`config.mk`:
```
export PLATFORM = ihp-sg13g2
export DESIGN_NAME = regfile_alu_ctrl
export DESIGN_NICKNAME = d
export VERILOG_FILES = /design/src/rtl/rf_pkg.sv /design/src/rtl/rf_alu.sv /design/src/rtl/regfile_alu_ctrl.sv
export SDC_FILE = /design/constraint.sdc
export NUM_CORES = 1
export LEC_CHECK = 0
export BUFFER_PORTS_ARGS = -buffer_cell sg13g2_buf_2
export CAP_MARGIN = 10
export CORE_AREA = 18 18 129 132
export CTS_CLUSTER_DIAMETER = 40
export CTS_CLUSTER_SIZE = 5
export DETAILED_ROUTE_END_ITERATION = 8
export DIE_AREA = 0 0 147 150
export GPL_ROUTABILITY_DRIVEN = 0
export PLACE_DENSITY_LB_ADDON = 0.05
export SYNTH_ARGS = -nofsm -noshare
export SYNTH_HDL_FRONTEND = slang
export SYNTH_HIERARCHICAL = 1
export SYNTH_SLANG_ARGS = --single-unit
```
`constraint.sdc`:
```
create_clock -name clk -period 3.6 [get_ports clk]
set_clock_uncertainty 0.2 [all_clocks]
set_input_delay 0.9 -clock clk [delete_from_list [all_inputs] [get_ports clk]]
set_output_delay 0.9 -clock clk [all_outputs]
set_load 0.01 [all_outputs]
```
`src/rtl/rf_pkg.sv`:
```
// Shared constants for the register-file ALU controller: widths, opcodes, FSM states.
package rf_pkg;

    localparam int RF_DW = 8;
    localparam int RF_AW = 3;

    localparam logic [2:0] OP_ADD = 3'b000;
    localparam logic [2:0] OP_SUB = 3'b001;
    localparam logic [2:0] OP_AND = 3'b010;
    localparam logic [2:0] OP_OR  = 3'b011;
    localparam logic [2:0] OP_XOR = 3'b100;
    localparam logic [2:0] OP_LDI = 3'b101;
    localparam logic [2:0] OP_SHL = 3'b110;
    localparam logic [2:0] OP_NOP = 3'b111;

    typedef enum logic [2:0] {
        ST_IDLE = 3'd0,
        ST_RDA  = 3'd1,
        ST_RDB  = 3'd2,
        ST_EXEC = 3'd3,
        ST_WB   = 3'd4
    } rf_state_e;

endpackage

```
`src/rtl/rf_alu.sv`:
```
// Combinational ALU: result modulo 2^DW plus zero and carry/borrow flags.
module rf_alu
    import rf_pkg::*;
#(
    parameter int DW = RF_DW
) (
    input  logic [2:0]    op_i,
    input  logic [DW-1:0] a_i,
    input  logic [DW-1:0] b_i,
    input  logic [DW-1:0] imm_i,
    output logic [DW-1:0] result_o,
    output logic          zero_o,
    output logic          carry_o
);

    logic [DW:0] add_w;
    logic [DW:0] sub_w;

    // Extended add/sub so the top bit is the carry-out / borrow.
    assign add_w = {1'b0, a_i} + {1'b0, b_i};
    assign sub_w = {1'b0, a_i} - {1'b0, b_i};

    // Opcode decode; only ADD, SUB and SHL produce a carry.
    always_comb begin
        result_o = '0;
        carry_o  = 1'b0;
        case (op_i)
            OP_ADD: begin
                result_o = add_w[DW-1:0];
                carry_o  = add_w[DW];
            end
            OP_SUB: begin
                result_o = sub_w[DW-1:0];
                carry_o  = sub_w[DW];
            end
            OP_AND: result_o = a_i & b_i;
            OP_OR:  result_o = a_i | b_i;
            OP_XOR: result_o = a_i ^ b_i;
            OP_LDI: result_o = imm_i;
            OP_SHL: begin
                result_o = {a_i[DW-2:0], 1'b0};
                carry_o  = a_i[DW-1];
            end
            default: begin
                result_o = '0;
                carry_o  = 1'b0;
            end
        endcase
        zero_o = (result_o == '0);
    end

endmodule

```
`src/rtl/regfile_alu_ctrl.sv`:
```
// Sequencer that reads two registers, runs the ALU and writes the result back.
// Handshake: a command transfers on a rising edge where cmd_valid and cmd_ready
// are both 1; cmd_ready is 1 only in IDLE, so cmd_valid is ignored elsewhere.
// Register file read data (rf_q) arrives one cycle after rf_rsel.
module regfile_alu_ctrl
    import rf_pkg::*;
#(
    parameter int DW = RF_DW,
    parameter int AW = RF_AW
) (
    input  logic          clk,
    input  logic          clrn,
    input  logic          cmd_valid,
    output logic          cmd_ready,
    input  logic [2:0]    cmd_op,
    input  logic [AW-1:0] cmd_ra,
    input  logic [AW-1:0] cmd_rb,
    input  logic [AW-1:0] cmd_rd,
    input  logic [DW-1:0] cmd_imm,
    output logic [AW-1:0] rf_rsel,
    input  logic [DW-1:0] rf_q,
    output logic          rf_wen,
    output logic [AW-1:0] rf_wsel,
    output logic [DW-1:0] rf_d,
    output logic          res_valid,
    output logic [DW-1:0] res_data,
    output logic          res_zero,
    output logic          res_carry,
    output logic [2:0]    dbg_state
);

    rf_state_e     state_q, state_d;
    logic [2:0]    op_q;
    logic [AW-1:0] ra_q, rb_q, rd_q;
    logic [DW-1:0] imm_q;
    logic [DW-1:0] a_q;
    logic [AW-1:0] rsel_q;
    logic [DW-1:0] res_data_q;
    logic          res_zero_q, res_carry_q;

    logic [DW-1:0] alu_result;
    logic          alu_zero, alu_carry;
    logic          accept;

    assign accept = cmd_valid && (state_q == ST_IDLE);

    // State register.
    always_ff @(posedge clk or negedge clrn) begin
        if (!clrn) state_q <= ST_IDLE;
        else       state_q <= state_d;
    end

    // Next state: fixed five-cycle walk once a command is accepted.
    always_comb begin
        state_d = state_q;
        case (state_q)
            ST_IDLE: if (accept) state_d = ST_RDA;
            ST_RDA:  state_d = ST_RDB;
            ST_RDB:  state_d = ST_EXEC;
            ST_EXEC: state_d = ST_WB;
            ST_WB:   state_d = ST_IDLE;
            default: state_d = ST_IDLE;
        endcase
    end

    // State-decoded outputs; writes happen only in WB and never for NOP.
    always_comb begin
        cmd_ready = (state_q == ST_IDLE);
        res_valid = (state_q == ST_WB);
        rf_wen    = (state_q == ST_WB) && (op_q != OP_NOP);
    end

    // Command latch, read-select sequencing, operand A capture, result register.
    always_ff @(posedge clk or negedge clrn) begin
        if (!clrn) begin
            op_q        <= '0;
            ra_q        <= '0;
            rb_q        <= '0;
            rd_q        <= '0;
            imm_q       <= '0;
            a_q         <= '0;
            rsel_q      <= '0;
            res_data_q  <= '0;
            res_zero_q  <= 1'b0;
            res_carry_q <= 1'b0;
        end else begin
            case (state_q)
                ST_IDLE: if (accept) begin
                    op_q   <= cmd_op;
                    ra_q   <= cmd_ra;
                    rb_q   <= cmd_rb;
                    rd_q   <= cmd_rd;
                    imm_q  <= cmd_imm;
                    rsel_q <= cmd_ra;
                end
                ST_RDA:  rsel_q <= rb_q;
                ST_RDB:  a_q    <= rf_q;
                ST_EXEC: begin
                    res_data_q  <= alu_result;
                    res_zero_q  <= alu_zero;
                    res_carry_q <= alu_carry;
                end
                default: ;
            endcase
        end
    end

    // rf_q holds operand B during EXEC.
    rf_alu #(.DW(DW)) u_alu (
        .op_i     (op_q),
        .a_i      (a_q),
        .b_i      (rf_q),
        .imm_i    (imm_q),
        .result_o (alu_result),
        .zero_o   (alu_zero),
        .carry_o  (alu_carry)
    );

    assign rf_rsel   = rsel_q;
    assign rf_wsel   = rd_q;
    assign rf_d      = res_data_q;
    assign res_data  = res_data_q;
    assign res_zero  = res_zero_q;
    assign res_carry = res_carry_q;
    assign dbg_state = state_q;

    // ra_q is only needed to load rsel_q on accept; keep it observable for checkers.
    logic unused_ra;
    assign unused_ra = ^ra_q;

endmodule

```
`ihp-sg13g2_excerpts/config.mk`:
```
# Excerpt of ihp-sg13g2/config.mk
# The design's config.mk overrides what is set with ?=.
export DONT_USE_CELLS += \
sg13g2_lgcp_1 \
sg13g2_sighold \
sg13g2_slgcp_1 \
sg13g2_dfrbp_2
export IO_PLACER_V ?= Metal2
export IO_PLACER_H ?= Metal3
export CORE_MARGIN ?= 17.5
export PLACE_DENSITY ?= 0.65
export MIN_ROUTING_LAYER    ?= Metal2
export MAX_ROUTING_LAYER    ?= Metal5
```
`ihp-sg13g2_excerpts/tech.lef`:
```
# Excerpt of ihp-sg13g2/lef/sg13g2_tech.lef
LAYER Metal1
  TYPE ROUTING ;
  DIRECTION HORIZONTAL ;
  PITCH 0.42 ;
  WIDTH 0.16 ;
END Metal1
LAYER Metal2
  TYPE ROUTING ;
  DIRECTION VERTICAL ;
  PITCH 0.48 ;
  WIDTH 0.20 ;
END Metal2
LAYER Metal3
  TYPE ROUTING ;
  DIRECTION HORIZONTAL ;
  PITCH 0.42 ;
  WIDTH 0.20 ;
END Metal3
LAYER Metal4
  TYPE ROUTING ;
  DIRECTION VERTICAL ;
  PITCH 0.48 ;
  WIDTH 0.20 ;
END Metal4
LAYER Metal5
  TYPE ROUTING ;
  DIRECTION HORIZONTAL ;
  PITCH 0.42 ;
  WIDTH 0.20 ;
END Metal5
# Excerpt of ihp-sg13g2/lef/sg13g2_stdcell.lef
SITE CoreSite
  CLASS CORE ;
  SIZE 0.48 BY 3.78 ;
END CoreSite
```
`ihp-sg13g2_excerpts/setRC.tcl`:
```
# Excerpt of ihp-sg13g2/setRC.tcl
# Resistance in kohm and capacitance in pF, per um of wire. Final timing uses extracted values instead.
set_layer_rc -layer Metal2 -resistance 2.53519E-03 -capacitance 1.69121E-04
set_layer_rc -layer Metal3 -resistance 1.54329E-03 -capacitance 1.82832E-04
set_layer_rc -layer Metal4 -resistance 6.31424E-04 -capacitance 1.66454E-04
set_layer_rc -layer Metal5 -resistance 6.84051E-04 -capacitance 8.57431E-05
set_wire_rc -signal -resistance 2.07259E-03 -capacitance 1.73072E-04
set_wire_rc -clock -resistance 2.48603E-03 -capacitance 1.44812E-04
```
`ihp-sg13g2_excerpts/cells.lib`:
```
/* Parts of the Liberty data used for synthesis and timing (excerpt, values as in the source). It
   holds, for a selection of cell families, the type with the most total area after synthesis of run
   1. It also covers part of the worst setup path after synthesis of run 1. Some of that path's arcs
   have their delay table, with only the index points near the path's slews and loads. Where several
   tables fit an arc's edges, the slowest sets its delay; tables that set no delay on this path are
   left out. Everything else is left out. */
/* ihp-sg13g2/lib/sg13g2_stdcell_typ_1p20V_25C.lib */
library (sg13g2_stdcell_typ_1p20V_25C) {
  delay_model : table_lookup;
  capacitive_load_unit (1,pf);
  leakage_power_unit : "1pW";
  time_unit : "1ns";
  voltage_unit : "1V";
  input_threshold_pct_fall : 50;
  input_threshold_pct_rise : 50;
  nom_temperature : 25;
  nom_voltage : 1.2;
  output_threshold_pct_fall : 50;
  output_threshold_pct_rise : 50;
  slew_lower_threshold_pct_fall : 20;
  slew_lower_threshold_pct_rise : 20;
  slew_upper_threshold_pct_fall : 80;
  slew_upper_threshold_pct_rise : 80;
  operating_conditions (sg13g2_stdcell_typ_1p20V_25C) {
    process : 1;
    temperature : 25;
    voltage : 1.2;
  }
  lu_table_template (TIMING_DELAY_7x7ds1) {
    variable_1 : input_net_transition;
    variable_2 : total_output_net_capacitance;
  }
  cell (sg13g2_a221oi_1) {
    area : 14.5152;
    pin (Y) {
      direction : "output";
      function : "!((A1*A2)+(B1*B2)+C1)";
      timing () {
        related_pin : "A1";
        timing_sense : negative_unate;
        timing_type : combinational;
        when : "(A2 * B1 * !B2 * !C1)";
        cell_rise (TIMING_DELAY_7x7ds1) {
          index_1 ("0.0186, 0.0966");
          index_2 ("0.001, 0.0234");
          values ( \
            "0.10679, 0.30735", \
            "0.135137, 0.3378" \
          );
        }
      }
    }
    pin (A1) {
      direction : "input";
      capacitance : 0.00296655;
    }
    pin (A2) {
      direction : "input";
      capacitance : 0.00300247;
    }
    pin (B1) {
      direction : "input";
      capacitance : 0.00292453;
    }
    pin (B2) {
      direction : "input";
      capacitance : 0.00302059;
    }
    pin (C1) {
      direction : "input";
      capacitance : 0.0028559;
    }
  }
  cell (sg13g2_and4_1) {
    area : 14.5152;
    pin (X) {
      direction : "output";
      function : "(A*B*C*D)";
      timing () {
        related_pin : "C";
        timing_sense : positive_unate;
        timing_type : combinational;
        cell_fall (TIMING_DELAY_7x7ds1) {
          index_1 ("0.0186, 0.0966, 0.174");
          index_2 ("0.001, 0.0234, 0.039");
          values ( \
            "0.072987, 0.131599, 0.166804", \
            "0.111721, 0.171103, 0.206437", \
            "0.138432, 0.19938, 0.234746" \
          );
        }
      }
    }
    pin (A) {
      direction : "input";
      capacitance : 0.00236977;
    }
    pin (B) {
      direction : "input";
      capacitance : 0.00249579;
    }
    pin (C) {
      direction : "input";
      capacitance : 0.00249119;
    }
    pin (D) {
      direction : "input";
      capacitance : 0.00249915;
    }
  }
  cell (sg13g2_buf_8) {
    area : 23.5872;
    pin (X) {
      direction : "output";
      function : "A";
      timing () {
        related_pin : "A";
        timing_sense : positive_unate;
        timing_type : combinational;
        cell_rise (TIMING_DELAY_7x7ds1) {
          index_1 ("0.0186, 0.0966");
          index_2 ("0.001, 0.1872");
          values ( \
            "0.0558704, 0.128711", \
            "0.0936785, 0.167695" \
          );
        }
      }
    }
    pin (A) {
      direction : "input";
      capacitance : 0.00856578;
    }
  }
  cell (sg13g2_dfrbpq_1) {
    area : 48.9888;
    cell_leakage_power : 510.516;
    pin (Q) {
      direction : "output";
      function : "IQ";
    }
    pin (CLK) {
      direction : "input";
      capacitance : 0.00276968;
    }
    pin (D) {
      direction : "input";
      capacitance : 0.00141962;
    }
    pin (RESET_B) {
      direction : "input";
      capacitance : 0.00508666;
    }
    ff (IQ,IQN) {
      clear : "RESET_B'";
      clocked_on : "CLK";
      next_state : "D";
    }
  }
  cell (sg13g2_mux2_1) {
    area : 18.144;
    cell_leakage_power : 246.339;
    pin (X) {
      direction : "output";
      function : "(!S*A0)+(S*A1)";
      timing () {
        related_pin : "A0";
        timing_sense : positive_unate;
        timing_type : combinational;
        cell_rise (TIMING_DELAY_7x7ds1) {
          index_1 ("0.0186, 0.0966, 0.174, 0.3294");
          index_2 ("0.001, 0.0234");
          values ( \
            "0.0777625, 0.147273", \
            "0.112718, 0.182556", \
            "0.136505, 0.207222", \
            "0.170835, 0.242963" \
          );
        }
      }
    }
    pin (A0) {
      direction : "input";
      capacitance : 0.00278055;
    }
    pin (A1) {
      direction : "input";
      capacitance : 0.00288461;
    }
    pin (S) {
      direction : "input";
      capacitance : 0.00505031;
    }
  }
  cell (sg13g2_nand2_1) {
    area : 7.2576;
    cell_leakage_power : 81.2456;
    pin (Y) {
      direction : "output";
      function : "!(A*B)";
    }
    pin (A) {
      direction : "input";
      capacitance : 0.00288593;
    }
    pin (B) {
      direction : "input";
      capacitance : 0.00297812;
    }
  }
  cell (sg13g2_nand4_1) {
    area : 10.8864;
    pin (Y) {
      direction : "output";
      function : "!(A*B*C*D)";
      timing () {
        related_pin : "C";
        timing_sense : negative_unate;
        timing_type : combinational;
        cell_fall (TIMING_DELAY_7x7ds1) {
          index_1 ("0.0186, 0.0966");
          index_2 ("0.001, 0.0234, 0.039");
          values ( \
            "0.0791897, 0.257114, 0.379621", \
            "0.10484, 0.287102, 0.410026" \
          );
        }
      }
    }
    pin (A) {
      direction : "input";
      capacitance : 0.00287103;
    }
    pin (B) {
      direction : "input";
      capacitance : 0.00301034;
    }
    pin (C) {
      direction : "input";
      capacitance : 0.00302907;
    }
    pin (D) {
      direction : "input";
      capacitance : 0.00299934;
    }
  }
  cell (sg13g2_nor4_2) {
    area : 21.7728;
    pin (Y) {
      direction : "output";
      function : "!(A+B+C+D)";
      timing () {
        related_pin : "A";
        timing_sense : negative_unate;
        timing_type : combinational;
        cell_rise (TIMING_DELAY_7x7ds1) {
          index_1 ("0.0186, 0.0966");
          index_2 ("0.001, 0.0468");
          values ( \
            "0.111204, 0.386114", \
            "0.13666, 0.41212" \
          );
        }
      }
    }
    pin (A) {
      direction : "input";
      capacitance : 0.00575888;
    }
    pin (B) {
      direction : "input";
      capacitance : 0.00571716;
    }
    pin (C) {
      direction : "input";
      capacitance : 0.00567206;
    }
    pin (D) {
      direction : "input";
      capacitance : 0.00553397;
    }
  }
  cell (sg13g2_o21ai_1) {
    area : 9.072;
    cell_leakage_power : 126.64;
    pin (Y) {
      direction : "output";
      function : "!((A1+A2)*B1)";
      timing () {
        related_pin : "A2";
        timing_sense : negative_unate;
        timing_type : combinational;
        cell_rise (TIMING_DELAY_7x7ds1) {
          index_1 ("0.0966, 0.174");
          index_2 ("0.001, 0.0234, 0.039");
          values ( \
            "0.0878974, 0.251992, 0.359716", \
            "0.108542, 0.286795, 0.394957" \
          );
        }
      }
    }
    pin (A1) {
      direction : "input";
      capacitance : 0.00337155;
    }
    pin (A2) {
      direction : "input";
      capacitance : 0.0033406;
    }
    pin (B1) {
      direction : "input";
      capacitance : 0.00320963;
    }
  }
}
```
After elaboration in Yosys (flattened, before gate mapping):

Index checks and enable logic that the tools add are counted.
Widths: inputs -> output; s select.

* flip-flop bits (word level): 41
* bits of input ports: 31
* output and inout port bits: 30

* add/subtract/negate cells: 2
* eq/ne operators: 12
* muxes and demuxes: 6
* bitwise logic cells: 3
* reduce and logical (&&, ||, !) cells: 8

Operators with widths (number)
* $pmux 8 s7: 1
* $eq 3x2->1 const B: 4
* $eq 3x3->1 const B: 4
* $pmux 3 s4: 1
* $add 8x8->9: 1
* $sub 8x8->9: 1
* $and 8x8->8: 1
* $logic_not 8->1: 1
* $or 8x8->8: 1
* $xor 8x8->8: 1
* $eq 3x1->1 const B: 2
* $logic_not 3->1: 2
* $mux 3: 2
* $pmux 3 s2: 1
* $reduce_and 2->1: 2
* $ne 3x3->1 const B: 1
* $pmux 1 s3: 1
* $logic_and 1x1->1: 2
* $ne 2x1->1 const B: 1
* $reduce_bool 2->1: 1

Logic depth before layout (Yosys ltp):

Gate-level depths: netlist of run 1.

* word-level depth: 4
* mapped depth: 10

Hierarchy:

Netlist of run 1, hierarchy kept.

Modules (own cells, without submodules)
* regfile_alu_ctrl: instances 1, cells each 123, area an instance 3111.6 µm²
* rf_alu: instances 1, cells each 221, area an instance 2235.1 µm²

Worst setup path before layout of run 1:

No wires, ideal clock.

* kind: input to register
* start: input rf_q[0]
* end: register res_zero_q (netlist: res_zero)
* setup time: 0.118 ns
* data arrival time: 2.151 ns
* required time: 3.282 ns
* slack: 1.131 ns
* cell stages on the path: 10
* path buffers: 1
* cells stage by stage: buf_8 > nand4_1 > and4_1 > a221oi_1 > a221oi_1 > o21ai_1 > and4_1 > o21ai_1 > nor4_2 > mux2_1

* cells in the longest elaborated chain, start to end: 3
* elaborated cells on any way between the ends: 7

RTL lines
* start, declared: RTL line regfile_alu_ctrl.sv:21 `input logic [DW-1:0] rf_q,`
* $sub 8x8->9 / $add 8x8->9 (equally long branches): RTL line rf_alu.sv:21, rf_alu.sv:20
* $pmux 8 s7 (*): RTL line rf_alu.sv:27 `case (op_i)`
* via alu_result[6]: RTL line regfile_alu_ctrl.sv:41 `logic [DW-1:0] alu_result;`
* $logic_not 8->1 (*): RTL line rf_alu.sv:49 `zero_o = (result_o == '0);`
* via alu_zero: RTL line regfile_alu_ctrl.sv:42 `logic alu_zero, alu_carry;`
* end signal, assigned: RTL line regfile_alu_ctrl.sv:100 `res_zero_q <= alu_zero;`
* end, declared: RTL line regfile_alu_ctrl.sv:39 `logic res_zero_q, res_carry_q;`

The timed path passes the listed nets; every way through them passes the cells marked *.
A chain may end at the register's enable or synchronous reset.

Worst setup path in the final report of run 1:

* start: input rf_q[0]
* end: register res_zero_q (netlist: res_zero)

* cells in the longest elaborated chain, start to end: 3
* elaborated cells on any way between the ends: 7

RTL lines
* $sub 8x8->9 (tied with other cells): RTL line rf_alu.sv:21 `assign sub_w = {1'b0, a_i} - {1'b0, b_i};`
* $pmux 8 s7 (*): RTL line rf_alu.sv:27
* $logic_not 8->1 (*): RTL line rf_alu.sv:49
* via alu_zero: RTL line regfile_alu_ctrl.sv:42

Marked as above.

Use of the excerpt's cells after synthesis of run 1:

Instances and area
* dfrbpq_1: number 41, area of all instances 2008.5 µm²
* mux2_1: number 39, area of all instances 707.6 µm²
* o21ai_1: number 31, area of all instances 281.2 µm²
* nand2_1: number 25, area of all instances 181.4 µm²
* a221oi_1: number 9, area of all instances 130.6 µm²
* buf_8: number 5, area of all instances 117.9 µm²
* nand4_1: number 8, area of all instances 87.1 µm²
* and4_1: number 2, area of all instances 29.0 µm²
* nor4_2: number 1, area of all instances 21.8 µm²
* other types (27): number 183, area of all instances 1781.4 µm²
* all cells: number 344, area of all instances 5346.7 µm²

Worst setup path after synthesis of run 1, arc by arc:

No wires, ideal clock.

* kind: input to register
* arrival at the input port: 0.9000 ns

Arc by arc
* buf_8: timing arc A->X, edges rise->rise, input transition 0.0000 ns, output load 0.0315 pF, arc delay 0.0587 ns, arrival at the output 0.9587 ns
* nand4_1: timing arc C->Y, edges rise->fall, input transition 0.0283 ns, output load 0.0024 pF, arc delay 0.0939 ns, arrival at the output 1.0526 ns
* and4_1: timing arc C->X, edges fall->fall, input transition 0.0765 ns, output load 0.0030 pF, arc delay 0.1070 ns, arrival at the output 1.1597 ns
* a221oi_1: timing arc A1->Y, edges fall->rise, input transition 0.0249 ns, output load 0.0120 pF, arc delay 0.2078 ns, arrival at the output 1.3674 ns
* a221oi_1: timing arc A2->Y, edges rise->fall, input transition 0.2174 ns, output load 0.0093 pF, arc delay 0.1663 ns, arrival at the output 1.5337 ns
* o21ai_1: timing arc A2->Y, edges fall->rise, input transition 0.1220 ns, output load 0.0026 pF, arc delay 0.1064 ns, arrival at the output 1.6401 ns
* and4_1: timing arc D->X, edges rise->rise, input transition 0.0778 ns, output load 0.0035 pF, arc delay 0.1700 ns, arrival at the output 1.8101 ns
* o21ai_1: timing arc A1->Y, edges rise->fall, input transition 0.0415 ns, output load 0.0086 pF, arc delay 0.0871 ns, arrival at the output 1.8972 ns
* nor4_2: timing arc A->Y, edges fall->rise, input transition 0.0710 ns, output load 0.0028 pF, arc delay 0.1392 ns, arrival at the output 2.0365 ns
* mux2_1: timing arc A0->X, edges rise->rise, input transition 0.0968 ns, output load 0.0014 pF, arc delay 0.1141 ns, arrival at the output 2.1505 ns

* data arrival time: 2.1505 ns
* required time: 3.2818 ns
* slack: 1.1313 ns

==> reports/metrics.yaml, run 1 <==
status:
  run_status: "finished, final reports clean"
die:
  die_w_um: 147
  start_util_pct: 44.2
  die_area_um2: 22100
  num_rows: 29
  tapCellCount: 0
  ios: 61
  coreArea_um2: 12100
  fp.dieH_um: 150
hold_path:
  hold_class: "reg2reg"
  hold_end: "rf_rsel[1]"
  holdPathStages: 2
  min-delay-start: "rf_rsel[1]"
clock_tree:
  numCtsBuffers: 9
  cts-htree-levels: 3
  post_cts_resize_count: 0
  cts_tree: "done"
  clk_latency_ns: 0.24
  cts_setup_buffers: 0
  clock-sinks: 41
  cts_hold_buf: 0
  root_buffer: "buf_4"
  clockBufferDepth: 2
  path_clk_slew_ns: 0.04
power_and_ir_drop:
  power_mw: 2.48
  peakVddDrop_uv: 5950
  power.switching_mw: 0.887
  internal_power_mw: 1.60
  leakage_nw: 408
  power_density_nw_per_um2: 419
  p_comb_share_pct: 49.2
  p_seq_share_pct: 42.1
  swShare_pct: 35.7
  clkPwrFrac_pct: 8.7
worst_setup_path:
  r2r-end: "res_zero"
  crit_family: "compound AO/OA/AOI/OAI gates"
  critPathKind: "in2reg"
  worst_r2r_path_depth: 11
  path_buf_inv: 2
  max_stage_delay_ns: 0.28
  endpoint_kind: "flip-flop"
  worstPathArrival_ns: 2.56
  start_kind: "primary input"
  slowest_stage: "a221oi_1"
  worstPathCellList: "buf_2 > buf_1 > nand4_1 > and4_1 > a221oi_1 > a22oi_1 > xnor2_1 > a221oi_1 > nand4_1 > nor4_2 > mux2_1"
  worstReg2RegStart: "a_q[2]"
  reg2reg_slack_ns: 1.39
  cp_max_fo: 8
  critical_path_required_ns: 3.51
layout:
  final_nets: 448
  register_area_um2: 2010
  fillers: 765
  area_growth_pct: 10.7
  layout.cells.non_filler: 422
  drive_gt1_share_pct: 18.2
  multi_input_area_um2: 2870
  antennaDiodeCount: 0
synth:
  muxShareOfSynthArea_pct: 13.2
  synth-xor-area-share_pct: 3.80
  ys.flop_type: "dfrbpq_1"
  synth_comb_area_leader: "simple AND/OR/NAND/NOR gates"
  ys_types: 36
  syn-mean-instance-area_um2: 15.5
  syn_area_um2: 5350
  ys.warnings.count: 4
  synth-seq-cells: 41
  synth_seq_area_share_pct: 37.6
  syn_nets: 375
  synthCells: 344
  synth-compound-area-share_pct: 14.6
  synthSimpleGateAreaFrac_pct: 22.1
timing:
  setup_violations: 0
  maxSlewViolCount: 0
  fin_tns_setup_ns: 0
  drv_fanout: 0
  rsz0062_at_grt: "false"
  min_period_ns: 2.65
  fmax_mhz: 378
  fin_crit_sh_pct: 73.5
  hold_viol: 0
  relSlewSlack_pct: 78.8
  fin_hold_ws_ns: 0.116
  worst_slew_pin_slew_ns: 0.532
global_routing:
  grt_use_total_pct: 7.25
  grt.overflow.total: 0
  first_global_vias: 2744
  grt_max_degree: 9
  grt_pass1_wl_um: 17900
  antenna_found_initial: 0
placement:
  dp_cells: 406
  numPortBuffers: 60
  dp_hpwl_um: 8880
route:
  post-route-drc-count: 0
  wl_per_cell_um: 26.8
  vias_per_cell: 6.33
  drt_wl_total_um: 11300
  dr_total_vias: 2672
  dr.first_iter.drc_count: 160
  first_pass_iters: 4
  final_antenna_net_count: 0
job:
  max_cap_violations: 0
## layer usage
metal | wire, µm | GRT usage, %
Metal2 | 5920 | 18.4
Metal3 | 5060 | 11.5
Metal4 | 287 | 0
Metal5 | 31 | 0
## flip-flops by register name, summed over array words and instances, names as in the netlist, 3 cells and up
| signal | count |
|---|---|
| rf_wsel | 3 |
| a_q | 8 |
| imm_q | 8 |
| rb_q | 3 |
| rf_rsel | 3 |
| dbg_state | 3 |
| op_q | 3 |
| res_data | 8 |
## worst max-delay path by stage
stage | from | end | cells after the start
final | rf_q[0] | res_zero | 11
after global routing | rf_q[2] | res_zero | 11
after CTS | rf_q[0] | res_zero | 11
after detailed placement | rf_q[0] | res_zero | 11
after global placement | rf_q[2] | res_zero | 11
after floorplan | rf_q[0] | res_zero | 10
## cells in the mapped netlist, drive strengths merged, types with 3 or more instances
master / n / share of area, %
dfrbpq: 41 / 38
mux2: 39 / 13
o21ai: 31 / 5.3
buf: 29 / 6.9
nand2: 27 / 3.8
inv: 19 / 1.9
a21oi: 17 / 2.9
nor2: 16 / 2.2
nor2b: 13 / 2.3
nand2b: 12 / 2.1
nand3: 12 / 2.0
nor3: 12 / 2.0
a21o: 9 / 2.1
a221oi: 9 / 2.4
a22oi: 9 / 1.8
and2: 9 / 1.5
nand4: 8 / 1.6
xor2: 8 / 2.2
xnor2: 6 / 1.6
nor4: 4 / 1.0
or2: 3 / 0.51
or3: 3 / 0.75
## cell type report
| type | instances | share of cell area, % |
|---|---|---|
| clock inverters | 7 | 0.644 |
| inverters | 19 | 1.75 |
| multi-input cells | 255 | 48.5 |
| flip-flops and latches | 41 | 33.9 |
| clock buffers | 9 | 2.21 |
| repair buffers | 91 | 13.0 |
## cell usage in the layout (no fill, tap or decap), types with 11 or more instances in the layout
cell type / instances
nor3_1: 12
nor2_1: 15
buf_1: 31
o21ai_1: 31
nand2b_1: 11
dfrbpq_1: 41
mux2_1: 39
nand2_1: 25
nand3_1: 12
buf_2: 60
nor2b_1: 11
inv_1: 26
a21oi_1: 17
## power by group through the flow
stage | clock, mW | sequential, mW | combinational (mW)
detailed placement | 0 | 1.06 | 1.21
floorplan | 0 | 1.04 | 0.926
CTS | 0.222 | 1.05 | 1.22
global route | 0.243 | 1.08 | 1.35
finish | 0.215 | 1.05 | 1.22
global placement | 0 | 1.06 | 1.21
## worst register-to-register path, delay by kind of cell, from the launching register on
family          cells  stage delay (ns)
compound gates      4             0.71
simple gates        3             0.37
buf+inv             2             0.33
flops               1             0.23
mux                 1             0.13
xor+xnor            1             0.12
## metrics by stage
stage | worst slack, ns | cell area (µm²) | utilization [%]
after floorplan | 1.13 | 5350 | -
after global routing | 0.796 | 5920 | 48.9
after global placement | 0.773 | 5750 | 47.5
after detailed placement | 0.771 | 5750 | 47.5
final | 0.953 | 5920 | 48.9
after CTS | 0.981 | 5920 | 48.9
## logic make-up after synthesis
| logic type | after synthesis |
|---|---|
| compound gates | 75 |
| xor+xnor | 14 |
| flops | 41 |
| mux | 39 |
| simple gates | 127 |
| buf+inv | 48 |
Note: power is estimated with default switching activity, not from simulation.
==> run 2, diff against run 1 <==
==> constraint.sdc (replaced) <==
create_clock -name clk -period 2.2 [get_ports clk]
set_clock_uncertainty 0.2 [all_clocks]
set_input_delay 0.55 -clock clk [delete_from_list [all_inputs] [get_ports clk]]
set_output_delay 0.55 -clock clk [all_outputs]
set_load 0.01 [all_outputs]
==> run 2 against run 1 <==
  * First-iteration DRC count increased by 3.1%
  * Largest power group unchanged
  * Count of clock-buffer cells in the layout unchanged
  * Register-to-register slack got worse by 1.2 ns
  * Via count increased by 1.0%
  * Highest routed layer is now Metal4
  * Largest cell class unchanged
  * Non-clock buffer count increased by 31
==> reports/metrics.yaml, run 2 (same netlist as run 1, synthesis figures left out) <==
global_routing:
  antenna_found_initial: 0
  first_global_vias: 2927
  grt_max_degree: 9
  grt_pass1_wl_um: 18200
  grt.overflow.total: 0
  grt_use_total_pct: 7.37
route:
  final_antenna_net_count: 0
  dr.first_iter.drc_count: 165
  post-route-drc-count: 0
  drt_wl_total_um: 11200
  vias_per_cell: 5.96
  dr_total_vias: 2699
  wl_per_cell_um: 24.7
  first_pass_iters: 4
hold_path:
  hold_class: "reg2reg"
  holdPathStages: 2
power_and_ir_drop:
  peakVddDrop_uv: 6180
  power_density_nw_per_um2: 675
  leakage_nw: 393
layout:
  final_nets: 479
  area_growth_pct: 15.5
  register_area_um2: 2010
  fin_util_pct: 51.0
  fillers: 756
  antennaDiodeCount: 0
  final_cell_mix: "60 x buf_2, 60 x buf_1, 41 x dfrbpq_1"
  multi_input_area_um2: 2870
  final_area_um2: 6180
  drive_gt1_share_pct: 17.4
timing:
  worst_slack_ns: 0.131
  rsz0062_at_grt: "false"
  relSlewSlack_pct: 87.6
  maxSlewViolCount: 0
  hold_viol: 0
  worst_slew_pin_slew_ns: 0.310
  setup_violations: 0
  min_period_ns: 2.07
  fmax_mhz: 483
  drv_fanout: 0
  fin_tns_setup_ns: 0
  fin_crit_sh_pct: 94.0
die:
  coreArea_um2: 12100
  tapCellCount: 0
  start_util_pct: 44.2
  ios: 61
  die_w_um: 147
  num_rows: 29
  fp.dieH_um: 150
  die_area_um2: 22100
clock_tree:
  cts_hold_buf: 0
  numCtsBuffers: 9
  cts-htree-levels: 3
  post_cts_resize_count: 0
  cts_setup_buffers: 0
  root_buffer: "buf_4"
  clk_latency_ns: 0.24
  clock-sinks: 41
  clockBufferDepth: 2
  cts_tree: "done"
  path_clk_slew_ns: 0.05
worst_setup_path:
  worst_r2r_path_depth: 10
  critPathKind: "in2reg"
  start_kind: "primary input"
  endpoint_kind: "flip-flop"
  worstPathArrival_ns: 1.98
  critical_path_required_ns: 2.11
  cp_max_fo: 6
placement:
  pre_cts_slack_ns: -0.119
  dp_hpwl_um: 9060
  numPortBuffers: 60
  placed_area_um2: 6010
status:
  run_status: "finished, final reports clean"
job:
  max_cap_violations: 0
## run 2: area by class of cell
| type | count | area share, % |
|---|---|---|
| sequential | 41 | 32.5 |
| timing repair buffer | 122 | 16.6 |
| clock buffer | 9 | 2.12 |
| inverter | 19 | 1.67 |
| multi-input combinational | 255 | 46.4 |
| clock inverter | 7 | 0.617 |
## run 2: routing by layer
metal   vias to the layer above  global-route usage, %  wire, µm
Metal5                        -                      0         0
Metal3                       44                   11.9      5160
Metal2                     1206                   18.3      5800
Metal1                     1449                      -         -
Metal4                        0                  0.108       246
## run 2: path summary, 6_finish.rpt
check / start / endpoint / slack (ns)
setup / recovery: rf_q[0] / res_zero / 0.13
hold / removal: rf_rsel[0] / rf_rsel[0] / 0.11
setup reg to reg: a_q[3] / res_zero / 0.19
hold reg to reg: rf_rsel[0] / rf_rsel[0] / 0.11
max in group asynchronous: clrn / imm_q[7] / 1.08
min in group asynchronous: clrn / rb_q[1] / 0.47
## run 2: report_power, final
| part | switching, mW | internal, mW |
|---|---|---|
| clock network | 0.188 | 0.160 |
| registers | 0.201 | 1.52 |
| logic | 1.08 | 1.01 |
## run 2: critical path, cell delays in order
cell	delay (ns)
buf_2	0.09
a21o_1	0.13
a221oi_1	0.24
or3_2	0.17
a21oi_1	0.06
or3_1	0.19
nor3_1	0.15
nand4_1	0.17
nor4_2	0.12
mux2_1	0.12
## run 2: metrics by stage
step,hold slack (ns),power [mW],std cells
floorplan,0.0945,3.22,344
global placement,0.101,3.82,437
detailed placement,0.0962,3.84,437
CTS,0.114,4.20,453
global route,0.140,4.51,453
finish,0.106,4.17,453
==> run 3, diff against run 2 <==
--- a/config.mk
+++ b/config.mk
@@ -14,6 +14,7 @@
 export DIE_AREA = 0 0 147 150
 export GPL_ROUTABILITY_DRIVEN = 0
 export PLACE_DENSITY_LB_ADDON = 0.05
+export SETUP_SLACK_MARGIN = 0.5
 export SYNTH_ARGS = -nofsm -noshare
 export SYNTH_HDL_FRONTEND = slang
 export SYNTH_HIERARCHICAL = 1
==> constraint.sdc (replaced) <==
create_clock -name clk -period 2.2 [get_ports clk]
set_clock_uncertainty 0.2 [all_clocks]
set_input_delay 0.22 -clock clk [delete_from_list [all_inputs] [get_ports clk]]
set_output_delay 0.22 -clock clk [all_outputs]
set_load 0.01 [all_outputs]
==> run 3 against run 2 <==
  * Sequential power hardly changed
  * Via count up 5.4%
  * Maximum frequency increased by 4.5%
  * First-iteration DRC count fell by 26%
  * Core utilization rose by 3.4 points
  * Worst hold slack got worse by 0.083 ns
  * Die area did not move
  * Highest routed layer is now Metal5
  * Register-to-register slack improved by 0.03 ns
  * Sequential share of layout area is 1.9 points lower
  * Combinational power rose by 7%
==> reports/metrics.yaml, run 3 (same netlist as run 1, synthesis figures left out) <==
placement:
  placed_area_um2: 5800
  numPortBuffers: 60
  dp_hpwl_um: 9190
layout:
  final_cell_mix: "72 x buf_2, 42 x buf_1, 39 x mux2_1"
  drive_gt1_share_pct: 21.9
  final_nets: 496
  area_growth_pct: 23.1
  antennaDiodeCount: 0
  final_area_um2: 6580
  final_common_cell: "buf_2"
  fin_util_pct: 54.4
worst_setup_path:
  slowest_stage: "dfrbpq_2"
  worstPathArrival_ns: 1.89
  cp_max_fo: 6
  r2r-end: "res_zero"
  worstPathCellList: "buf_2 > buf_8 > buf_1 > nand2b_1 > o21ai_1 > o21ai_1 > nand4_1 > nand4_1 > a22oi_1 > mux2_1 > nor4_2 > mux2_1"
  critPathKind: "reg2reg"
  worstReg2RegStart: "a_q[2]"
  reg2reg_slack_ns: 0.22
  worst_r2r_path_depth: 12
  max_stage_delay_ns: 0.23
  endpoint_kind: "flip-flop"
  worst-path-stages: 12
  critical_path_required_ns: 2.11
  start_kind: "flip-flop"
  path_buf_inv: 3
  crit_family: "simple AND/OR/NAND/NOR gates"
clock_tree:
  root_buffer: "buf_4"
  clock-sinks: 41
  numCtsBuffers: 9
  cts-htree-levels: 3
  clockBufferDepth: 2
  path_clk_slew_ns: 0.05
  cts_tree: "done"
  clk_latency_ns: 0.24
timing:
  maxSlewViolCount: 0
  min_period_ns: 1.98
  fmax_mhz: 505
  hold_viol: 0
  fin_tns_setup_ns: 0
  relSlewSlack_pct: 88.5
  rsz0062_at_grt: "true"
  setup_violations: 0
  worst_slew_pin_slew_ns: 0.289
  drv_fanout: 0
  fin_crit_sh_pct: 90.0
die:
  start_util_pct: 44.2
  die_area_um2: 22100
  coreArea_um2: 12100
  num_rows: 29
  die_w_um: 147
  fp.dieH_um: 150
  tapCellCount: 0
  ios: 61
hold_path:
  hold_class: "in2reg"
  min-delay-start: "rf_q[2]"
  holdPathStages: 2
  hold_end: "a_q[2]"
power_and_ir_drop:
  leakage_nw: 378
  power_density_nw_per_um2: 657
  power_mw: 4.33
  peakVddDrop_uv: 6620
global_routing:
  grt.overflow.total: 0
  first_global_vias: 2855
  antenna_found_initial: 0
  grt_use_total_pct: 7.62
  grt_max_degree: 9
  grt_pass1_wl_um: 18600
route:
  final_antenna_net_count: 0
  vias_per_cell: 6.06
  first_pass_iters: 4
  drt_wl_total_um: 12000
  wl_per_cell_um: 25.5
  post-route-drc-count: 0
  dr.first_iter.drc_count: 122
  dr_total_vias: 2846
job:
  max_cap_violations: 0
status:
  run_status: "finished, final reports clean"
## run 3: report_power, final
part / internal (mW) / switching (mW)
Clock: 0.160 / 0.193
Sequential: 1.52 / 0.201
Combinational: 1.11 / 1.14
Total: 2.79 / 1.53
## run 3: worst max-delay path by stage
stage	startpoint	to	slack, ns
after floorplan	rf_q[0]	res_zero	0.42
after global placement	rf_q[0]	res_zero	0.15
after detailed placement	rf_q[0]	res_zero	0.12
after CTS	a_q[0]	res_zero	0.30
after global routing	a_q[2]	res_zero	0.11
final	a_q[2]	res_zero	0.22
## run 3: layer usage
| layer | GRT usage (%) | wire [µm] | share of wire, % | vias to the layer above |
|---|---|---|---|---|
| Metal1 | - | - | - | 1491 |
| Metal2 | 20.0 | 6550 | 55 | 1296 |
| Metal5 | 0 | 9 | 0.075 | - |
| Metal4 | 0 | 306 | 2.6 | 4 |
| Metal3 | 11.6 | 5110 | 43 | 55 |
## run 3: area by class of cell
| cell class | count | area, µm² |
|---|---|---|
| fill | 723 | 5520 |
| multi-input combinational | 255 | 2910 |
| clock buffer | 9 | 131 |
| timing repair buffer | 139 | 1380 |
| clock inverter | 7 | 38.1 |
| inverter | 19 | 105 |
| sequential | 41 | 2010 |
## run 3: repair_timing
action	CTS	global route
setup buffers	14	5
endpoints found under the hold margin	20	3
gates resized for setup	11	10
hold buffers	20	3
pin swaps	17	9
gates cloned	0	0
setup endpoints to repair	5	8
## run 3: worst reg2reg max path: cells and delay by family, from the launching register on
kind / cells / stage delay [ns]
AND/OR/NAND/NOR: 4 / 0.46
flip-flops: 1 / 0.23
AO/OA/AOI/OAI: 3 / 0.37
buffers and inverters: 3 / 0.24
multiplexers: 2 / 0.35
## run 3: stage by stage
step	hold WS [ns]	setup slack, ns	cells
6_report	0.0235	0.220	470
5_1_grt	0.00143	0.106	470
4_1_cts	0.00207	0.296	462
3_5_place_dp	0.0979	0.119	412
3_3_place_gp	0.102	0.148	412
2_1_floorplan	0.0945	0.418	344
